## config.mk

```make
export PLATFORM = ihp-sg13g2
export DESIGN_NAME = seq_hit_counter_flat
export DESIGN_NICKNAME = d
export VERILOG_FILES = /design/src/rtl/seq_hit_counter_pkg.sv /design/src/rtl/seq_hit_counter_if.sv /design/src/rtl/seq_hit_counter_win_timer.sv /design/src/rtl/seq_hit_counter.sv /design/src/flat_wrapper.sv
export SDC_FILE = /design/constraint.sdc
export NUM_CORES = 1
export LEC_CHECK = 0
export BUFFER_PORTS_ARGS = -buffer_cell sg13g2_buf_2
export CAP_MARGIN = 20
export CELL_PAD_IN_SITES_DETAIL_PLACEMENT = 1
export CELL_PAD_IN_SITES_GLOBAL_PLACEMENT = 2
export CORE_ASPECT_RATIO = 1.2
export CORE_MARGIN = 17
export CORE_UTILIZATION = 37
export CTS_CLUSTER_DIAMETER = 100
export CTS_CLUSTER_SIZE = 8
export DETAILED_ROUTE_END_ITERATION = 6
export PLACE_DENSITY = 0.81
export RECOVER_POWER = 25
export REMOVE_ABC_BUFFERS = 1
export SLEW_MARGIN = 20
export SYNTH_ARGS = -nofsm -noshare
export SYNTH_HDL_FRONTEND = slang
export SYNTH_SLANG_ARGS = --single-unit
```

## constraint.sdc

```tcl
create_clock -name clk -period 3.18 [get_ports clk]
set_clock_uncertainty 0.2 [all_clocks]
set_input_delay 0.159 -clock clk [delete_from_list [all_inputs] [get_ports clk]]
set_output_delay 0.159 -clock clk [all_outputs]
set_load 0.005 [all_outputs]
```

## src/rtl/seq_hit_counter_pkg.sv

```systemverilog
// Shared types and defaults for the windowed hit counter.
// The report FSM state encoding and default CW/WIN live here.
package seq_hit_counter_pkg;

  typedef enum logic {
    RPT_EMPTY = 1'b0,
    RPT_FULL  = 1'b1
  } rpt_state_e;

  localparam int DEF_CW  = 8;
  localparam int DEF_WIN = 16;

endpackage

```

## src/rtl/seq_hit_counter_if.sv

```systemverilog
// Report handshake bundle: the counter drives count/sat/valid and the consumer drives ready.
interface seq_hit_counter_if
  import seq_hit_counter_pkg::*;
#(
  parameter int CW = DEF_CW
);

  logic [CW-1:0] cnt_out;
  logic          cnt_sat;
  logic          cnt_valid;
  logic          cnt_ready;

  modport master (output cnt_out, cnt_sat, cnt_valid, input cnt_ready);
  modport slave  (input cnt_out, cnt_sat, cnt_valid, output cnt_ready);

endinterface

```

## src/rtl/seq_hit_counter_win_timer.sv

```systemverilog
// Free-running window timer: wcnt counts 0..WIN-1 and win_end marks the last cycle.
module seq_win_timer
  import seq_hit_counter_pkg::*;
#(
  parameter int WIN = DEF_WIN
)
(
  input  logic clk,
  input  logic rst_n,
  input  logic clr,
  output logic win_end
);

  localparam int             WW   = $clog2(WIN);
  localparam logic [WW-1:0]  LAST = WW'(WIN - 1);

  logic [WW-1:0] wcnt;

  always_ff @(posedge clk or negedge rst_n) begin
    if (!rst_n) begin
      wcnt <= '0;
    end else if (clr) begin
      wcnt <= '0;
    end else if (wcnt == LAST) begin
      wcnt <= '0;
    end else begin
      wcnt <= wcnt + WW'(1);
    end
  end

  assign win_end = (wcnt == LAST);

endmodule

```

## src/rtl/seq_hit_counter.sv

```systemverilog
// Counts detector hits per WIN-cycle window and reports each window over valid/ready.
// Define SEQ_HIT_EDGE_EN to count only rising edges of hit (a run of hits counts once).
module seq_hit_counter
  import seq_hit_counter_pkg::*;
#(
  parameter int CW  = DEF_CW,
  parameter int WIN = DEF_WIN
)
(
  input  logic              clk,
  input  logic              rst_n,
  input  logic              hit,
  input  logic              clr,
  output logic              ovf,
  seq_hit_counter_if.master rpt
);

  logic          win_end;
  logic          inc;
  logic          blocked;
  logic          sat_acc;
  logic          accept;
  logic [CW-1:0] acc;
  logic [CW-1:0] acc_next;
  rpt_state_e    state;

  function automatic logic [CW-1:0] sat_inc(input logic [CW-1:0] a, input logic b);
    return (b && (a != {CW{1'b1}})) ? a + CW'(1) : a;
  endfunction

  seq_win_timer #(.WIN(WIN)) u_timer (
    .clk     (clk),
    .rst_n   (rst_n),
    .clr     (clr),
    .win_end (win_end)
  );

`ifdef SEQ_HIT_EDGE_EN
  logic hit_d;

  always_ff @(posedge clk or negedge rst_n) begin
    if (!rst_n) begin
      hit_d <= 1'b0;
    end else if (clr) begin
      hit_d <= 1'b0;
    end else begin
      hit_d <= hit;
    end
  end

  assign inc = hit & ~hit_d;
`else
  assign inc = hit;
`endif

  assign blocked  = inc & (acc == {CW{1'b1}});
  assign acc_next = sat_inc(acc, inc);
  assign accept   = rpt.cnt_valid & rpt.cnt_ready;

  // The window-end cycle's hit is folded into the report, and the next window starts empty.
  always_ff @(posedge clk or negedge rst_n) begin
    if (!rst_n) begin
      acc     <= '0;
      sat_acc <= 1'b0;
    end else if (clr || win_end) begin
      acc     <= '0;
      sat_acc <= 1'b0;
    end else begin
      acc     <= acc_next;
      sat_acc <= sat_acc | blocked;
    end
  end

  always_ff @(posedge clk or negedge rst_n) begin
    if (!rst_n) begin
      state         <= RPT_EMPTY;
      rpt.cnt_out   <= '0;
      rpt.cnt_sat   <= 1'b0;
      rpt.cnt_valid <= 1'b0;
      ovf           <= 1'b0;
    end else if (clr) begin
      state         <= RPT_EMPTY;
      rpt.cnt_out   <= '0;
      rpt.cnt_sat   <= 1'b0;
      rpt.cnt_valid <= 1'b0;
      ovf           <= 1'b0;
    end else begin
      case (state)
        RPT_EMPTY: begin
          if (win_end) begin
            state         <= RPT_FULL;
            rpt.cnt_out   <= acc_next;
            rpt.cnt_sat   <= sat_acc | blocked;
            rpt.cnt_valid <= 1'b1;
          end
        end
        RPT_FULL: begin
          // An unaccepted report is never overwritten; the newer one is the one lost.
          if (win_end && accept) begin
            rpt.cnt_out <= acc_next;
            rpt.cnt_sat <= sat_acc | blocked;
          end else if (win_end) begin
            ovf <= 1'b1;
          end else if (accept) begin
            state         <= RPT_EMPTY;
            rpt.cnt_valid <= 1'b0;
          end
        end
        default: begin
          state         <= RPT_EMPTY;
          rpt.cnt_valid <= 1'b0;
        end
      endcase
    end
  end

endmodule
```

## src/flat_wrapper.sv

```systemverilog
// flat-port wrapper written by rule: the top's interface ports become plain ports
module seq_hit_counter_flat import seq_hit_counter_pkg::*;
#(
  parameter int CW  = DEF_CW,
  parameter int WIN = DEF_WIN
)
  (clk, rst_n, hit, clr, ovf, rpt_cnt_out, rpt_cnt_sat, rpt_cnt_valid, rpt_cnt_ready);
  seq_hit_counter_if #(.CW(CW)) rpt_i ();
  input  logic clk;
  input  logic rst_n;
  input  logic hit;
  input  logic clr;
  output logic ovf;
  output wire logic [$bits(rpt_i.cnt_out)-1:0] rpt_cnt_out;
  output wire logic [$bits(rpt_i.cnt_sat)-1:0] rpt_cnt_sat;
  output wire logic [$bits(rpt_i.cnt_valid)-1:0] rpt_cnt_valid;
  input wire logic [$bits(rpt_i.cnt_ready)-1:0] rpt_cnt_ready;
  assign rpt_cnt_out = rpt_i.cnt_out;
  assign rpt_cnt_sat = rpt_i.cnt_sat;
  assign rpt_cnt_valid = rpt_i.cnt_valid;
  assign rpt_i.cnt_ready = rpt_cnt_ready;
  seq_hit_counter #(.CW(CW), .WIN(WIN)) u_core (.clk(clk), .rst_n(rst_n), .hit(hit), .clr(clr), .ovf(ovf), .rpt(rpt_i));
endmodule
```

==> summary.txt, run 1 <==
peak supply drop - 1.39 mV
flip-flop and latch area - 0.00122 mm2
global-route wire length before repair - 5930 um
Vias per Instance - 6.01
Metal4 Use GR - 0
initial antenna violation count - 0
Yosys reg bits - 25
Skew-Pair Late Insertion Delay - 0.20 ns
Die Width - 101 um
fraction of layout cells with a size suffix above 1 - 0.0809
CTS root buffer - buf_4
Crit Path Max Fanout - 7
Routed WL per cell - 25.6 um
Distinct cells, synth - 24
post-CTS resize count - 0
Design Area, Final - 0.00224 mm2
CP endpoint kind - register
Worst Tran Pin Value - 0.258 ns
via count - 817
final wirelength - 3480 um
DRT iter0 DRCs - 55
Final Cycle Share - 0.434
Post-DP HPWL - 2850 um
final hold viol count - 0
area of the multi-input gates - 724 um2
non-filler cells, final - 136
vias in the first global route - 900
HP Class - input port to register
clock-pin slew of the registers on the worst-case setup and hold paths - 0.05 ns
Post-Syn Area - 0.00200 mm2
PwrDens - 259 mW/mm2
post-CTS setup buffer count - 0
total grt overflow - 0
Port Buffers - 15
CTS tree - built
RD Place Congestion - 0.470
total power - 0.582 mW
Layout area overhead - 12.3%
fillcell total - 351
pins over their fanout limit - 0
sequential area share after synthesis - 0.613
Worst path most repeated cell - a21o_1
Metal2 Use GR - 0.144
largest net degree at the start of global routing - 9
post-route minimum period - 1.38 ns
leading area contributor after synthesis - dfrbpq_1
post-synth top area share - 0.613
Arrival @ worst endpoint - 1.27 ns
Max Root-Sink Buffers - 2
Final Util - 0.445
DRC viols - 0
drt first pass iters - 4
Achievable Freq - 0.724 GHz
leakage - 170 nW
Slew HR - 0.897
Slowest-stage cell, CP - nand4_1
RSZ-0062 raised after global routing - false
number of core rows - 20
max_cap viols - 0
Syn Area/Cell - 18.5 um2
setup violators final - 0
synth warn - 1
outcome - completed
critical path type - register to register
total track usage - 0.0474
worst-path cell chain - nand4_1, a21o_1, buf_1, and3_1, a21o_1
number of nets with antenna violations after routing - 0
nature of the critical path startpoint - register
Top Usage Layer GRT - Metal2
Synth Instances - 108
clk sinks - 25
fin. max-slew vios - 0
Taps Inserted - 0
CP required - 3.07 ns
ant diodes - 0
Total Neg Setup Slack - 0 ns
Max stage delay on crit path - 0.26 ns
initial cell density of the core - 0.396
Die Y - 115 um
H-tree Lvls - 2
die area - 0.0116 mm2
nets - 140
core area - 0.00504 mm2
Global Route Metal3 Usage - 0.0602
dpl cells - 127
placed cell areas - 0.00216 mm2
ranking of synthesized cells by area - dfrbpq_1 61%, o21ai_1 6.4%, nor2_1 5.4%
cts bufs inserted - 5
Boundary Pins - 16
## repair_timing
action / CTS / global route
setup endpoints to repair: 0 / 0
hold buffers: 1 / 0
endpoints found under the hold margin: 4 / 0
## flip-flops by register name, indices dropped and copies added (netlist names)
name	count
u_core.acc	8
u_core.ovf	1
u_core.rpt.cnt_out	8
u_core.rpt.cnt_sat	1
u_core.rpt.cnt_valid	1
u_core.sat_acc	1
u_core.state	1
u_core.u_timer.wcnt	4
## power breakdown
group          total (mW)  switching [mW]  internal [mW]
logic              0.0169          0.0110        0.00584
clock network       0.132          0.0713         0.0611
registers           0.432         0.00344          0.429
total               0.582          0.0858          0.496
## per-layer routing
layer | wire, um | vias up
Metal1 | - | 451
Metal2 | 2150 | 362
Metal3 | 1320 | 4
Metal4 | 7 | 0
Metal5 | 0 | -
## layout make-up
| type | instances | area share |
|---|---|---|
| Inverter | 4 | 0.00970 |
| Multi-Input combinational cell | 76 | 0.323 |
| Clock inverter | 3 | 0.00728 |
| Timing Repair Buffer | 23 | 0.0825 |
| Sequential cell | 25 | 0.546 |
| Clock buffer | 5 | 0.0323 |
## cell usage after synthesis
cell type and instances:
or2_1 1, a221oi_1 1, nand3_1 11, xor2_1 2, nand4_1 2, and2_1 2, dfrbpq_1 25, buf_4 1
a21o_1 5, nand2b_2 1, xnor2_1 1, nor2_1 15, o21ai_1 14, nor2b_1 1, and3_1 2, mux2_1 1
or3_1 1, and4_1 1, nand2_1 7, inv_1 4, a21oi_1 4, nor3_1 2, nand2b_1 2, buf_1 2
## stage by stage
step	setup WS, ns	hold WS, ns
5_1_grt	1.67	0.0232
6_report	1.80	0.0143
2_1_floorplan	1.94	0.0117
4_1_cts	1.79	0.0143
3_3_place_gp	1.86	0.0890
3_5_place_dp	1.80	0.0886
## logic make-up after synthesis
group                     synth area share
and+or+nand+nor                      0.211
AOI/OAI and AO/OA                    0.121
muxes                              0.00907
DFF                                  0.613
xor gates and xnor gates            0.0218
buffers and inverters               0.0254
## cell usage in the layout, fill, tap and decap left out, drive strengths merged, types with 3 or more instances in the layout
cell / n
nand2: 7
nor2: 15
a21oi: 4
nand2b: 3
buf: 27
dfrbpq: 25
nand3: 11
inv: 7
o21ai: 14
a21o: 5
## worst max-delay path, delay by kind of cell, from the launching register on
family | cells | cell delay, ns
AND/OR/NAND/NOR | 2 | 0.37
AO/OA/AOI/OAI | 2 | 0.33
flip-flops | 1 | 0.23
buffers and inverters | 1 | 0.15
## worst paths after layout
check                                        end  depth (start not counted)              startpoint  slack (ns)
min reg2reg                u_core.rpt.cnt_out[4]                          2   u_core.rpt.cnt_out[4]        0.10
min                                u_core.acc[0]                          3                     hit        0.01
max                        u_core.rpt.cnt_out[6]                          5  u_core.u_timer.wcnt[0]        1.80
min in group asynchronous         u_core.sat_acc                          2                   rst_n        0.39
max reg2reg                u_core.rpt.cnt_out[6]                          5  u_core.u_timer.wcnt[0]        1.80
max in group asynchronous  u_core.rpt.cnt_out[5]                          4                   rst_n        1.90
Power figures use the tool's default switching activity.
==> run 2, diff against run 1 <==
--- a/config.mk
+++ b/config.mk
@@ -5,17 +5,18 @@
 export SDC_FILE = /design/constraint.sdc
 export NUM_CORES = 1
 export LEC_CHECK = 0
+export ABC_AREA = 1
 export BUFFER_PORTS_ARGS = -buffer_cell sg13g2_buf_2
 export CAP_MARGIN = 20
 export CELL_PAD_IN_SITES_DETAIL_PLACEMENT = 1
 export CELL_PAD_IN_SITES_GLOBAL_PLACEMENT = 2
 export CORE_ASPECT_RATIO = 1.2
 export CORE_MARGIN = 17
-export CORE_UTILIZATION = 37
+export CORE_UTILIZATION = 34
 export CTS_CLUSTER_DIAMETER = 100
 export CTS_CLUSTER_SIZE = 8
 export DETAILED_ROUTE_END_ITERATION = 6
-export PLACE_DENSITY = 0.81
+export PLACE_DENSITY = 0.79
 export RECOVER_POWER = 25
 export REMOVE_ABC_BUFFERS = 1
 export SLEW_MARGIN = 20
==> constraint.sdc (replaced) <==
create_clock -name clk -period 1.15 [get_ports clk]
set_clock_uncertainty 0.2 [all_clocks]
set_input_delay 0.0575 -clock clk [delete_from_list [all_inputs] [get_ports clk]]
set_output_delay 0.0575 -clock clk [all_outputs]
set_load 0.005 [all_outputs]
==> run 2 against run 1 <==
Global-route usage is 0.28 points higher. Sequential power rose to 2.8 times the previous value. Synthesized cell count is 14% higher. The flow now finishes with violations (negative hold slack, negative setup slack). Critical path type unchanged. Via count up 24%. Combinational power grew to 5.6 times the previous value. Synthesized area is 3.9% higher. Highest routed layer unchanged. Clock power grew to 2.8 times the previous value.
==> summary.txt, run 2 <==
outcome - finished with violations
failing checks - negative hold slack, negative setup slack
Slew HR - 0.916
core area - 0.00591 mm2
largest net degree at the start of global routing - 9
Boundary Pins - 16
ranking of synthesized cells by area - dfrbpq_1 59%, inv_1 4.5%, nand3_1 4.4%
post-route minimum period - 1.21 ns
Achievable Freq - 0.824 GHz
number of nets with antenna violations after routing - 0
peak supply drop - 4.74 mV
DRC viols - 0
Metal3 wire length - 1510 um
drt first pass iters - 4
Die Y - 120 um
nature of the critical path startpoint - register
post-synth top area share - 0.590
number of core rows - 22
CP required - 1.03 ns
global-route wire length before repair - 6740 um
most common cell in the netlist - dfrbpq_1
Metal2 Use GR - 0.142
Synth Instances - 123
DRT iter0 DRCs - 40
sequential area share after synthesis - 0.590
Post-DP HPWL - 2970 um
biggest regs - u_core.acc x8, u_core.rpt.cnt_out x8, u_core.u_timer.wcnt x4
Vias per Instance - 5.29
placed cell areas - 0.00237 mm2
clock-pin slew of the registers on the worst-case setup and hold paths - 0.05 ns
cts bufs inserted - 5
CP endpoint kind - register
Distinct cells, synth - 21
Top Usage Layer GRT - Metal2
Post-Syn Area - 0.00208 mm2
PwrDens - 608 mW/mm2
Skew-Pair Late Insertion Delay - 0.20 ns
die area - 0.0126 mm2
Synth Flop Type - dfrbpq_1
critical path type - register to register
via count - 1010
Metal4 Use GR - 0.00231
WHS Path Cells - 4
Total Neg Setup Slack - -0.504 ns
H-tree Lvls - 2
Reg-to-Reg End - u_core.rpt.cnt_sat
ant diodes - 0
leading area contributor after synthesis - dfrbpq_1
synth warn - 1
fraction of layout cells with a size suffix above 1 - 0.251
setup slack after layout - -0.0630 ns
CTS root buffer - buf_4
most common library cell in the layout ignoring fill and taps - buf_1
commonest non-fill, non-tap cells in the layout - 38 x buf_1, 19 x inv_1, 19 x dfrbpq_1
vias in the first global route - 1067
Global Route Metal3 Usage - 0.0662
total power - 1.66 mW
Metal4 routed WL - 76 um
setup violators final - 13
Crit Path Max Fanout - 4
Design Area, Final - 0.00274 mm2
Yosys reg bits - 25
final hold viol count - 1
pre-CTS WS - -0.0595 ns
Syn Area/Cell - 16.9 um2
Hold WS - -0.0153 ns
Routed WL per cell - 22.1 um
Routed Metal2 length - 2640 um
Hold EP - u_core.state
Max Root-Sink Buffers - 2
Taps Inserted - 0
reg-to-reg slack, setup - -0.06 ns
nets - 195
pins over their fanout limit - 0
Worst Tran Pin Value - 0.210 ns
initial cell density of the core - 0.352
initial antenna violation count - 0
max_cap viols - 0
Final Cycle Share - 1.05
RR Startpoint - u_core.acc[2]
Port Buffers - 15
total grt overflow - 0
top cell types by occurrence after synthesis - 25 x dfrbpq_1, 17 x inv_1, 12 x nor2_1
fin. max-slew vios - 0
total track usage - 0.0502
RSZ-0062 raised after global routing - true
clk sinks - 25
r2r worst-path depth - 7
HP Class - input port to register
CTS tree - built
Arrival @ worst endpoint - 1.10 ns
leakage - 194 nW
Die Width - 105 um
hold path startpoint - clr
RD Place Congestion - 0.470
Layout area overhead - 31.7%
final wirelength - 4230 um
==> run 2: what timing repair did <==
action | CTS | global route
hold buffers | 8 | 0
endpoints found under the hold margin | 14 | 0
pin swaps | 7 | 14
endpoints found under the setup margin | 15 | 20
setup buffers | 9 | 5
gates resized for setup | 5 | 12
==> run 2: cells by family after synthesis <==
kind of cell,count (synthesis),share of synthesized area
AND/OR/NAND/NOR,59,0.260
flip-flops,25,0.590
buffers and inverters,20,0.0629
AO/OA/AOI/OAI,18,0.0803
XOR/XNOR,1,0.00699
==> run 2: routing by layer <==
metal / vias to the layer above / share of wire
Metal1: 548 / -
Metal5: - / 0
Metal4: 0 / 0.018
Metal2: 453 / 0.62
Metal3: 9 / 0.36
==> run 2: worst max-delay path by stage <==
stage	startpoint	endpoint	cells past startpoint
floorplan	u_core.u_timer.wcnt[0]	u_core.rpt.cnt_sat	8
detailed placement	u_core.acc[5]	u_core.rpt.cnt_sat	7
global route	u_core.u_timer.wcnt[1]	u_core.rpt.cnt_out[4]	9
finish	u_core.acc[2]	u_core.rpt.cnt_sat	7
CTS	u_core.acc[5]	u_core.rpt.cnt_sat	7
global placement	u_core.u_timer.wcnt[1]	u_core.rpt.cnt_sat	8
==> run 2: final cells by class <==
type / count / area [um2]
Fill cell: 422 / 3170
Multi-Input combinational cell: 78 / 744
Inverter: 18 / 102
Sequential cell: 25 / 1240
Timing Repair Buffer: 62 / 566
Clock buffer: 5 / 72.6
Clock inverter: 3 / 16.3
==> run 2: worst max-delay path, stage by stage, from the launching register on <==
cell and delay, ns:
dfrbpq_2 0.20, nand2_2 0.06, nor2_2 0.07, nand3_1 0.13, buf_2 0.13, o21ai_1 0.11, nor2b_1 0.13, a21o_1 0.08
==> run 2: where the power goes <==
part           total (mW)  switching [mW]  internal, mW
sequential           1.20         0.00742          1.20
clock               0.365           0.196         0.169
combinational      0.0950          0.0500        0.0450
==> run 2: through the flow <==
stage                     utilization  instances
final                           0.463        191
after global routing            0.463        191
after CTS                       0.451        186
after detailed placement        0.401        161
after global placement          0.401        161
after floorplan                     -        121
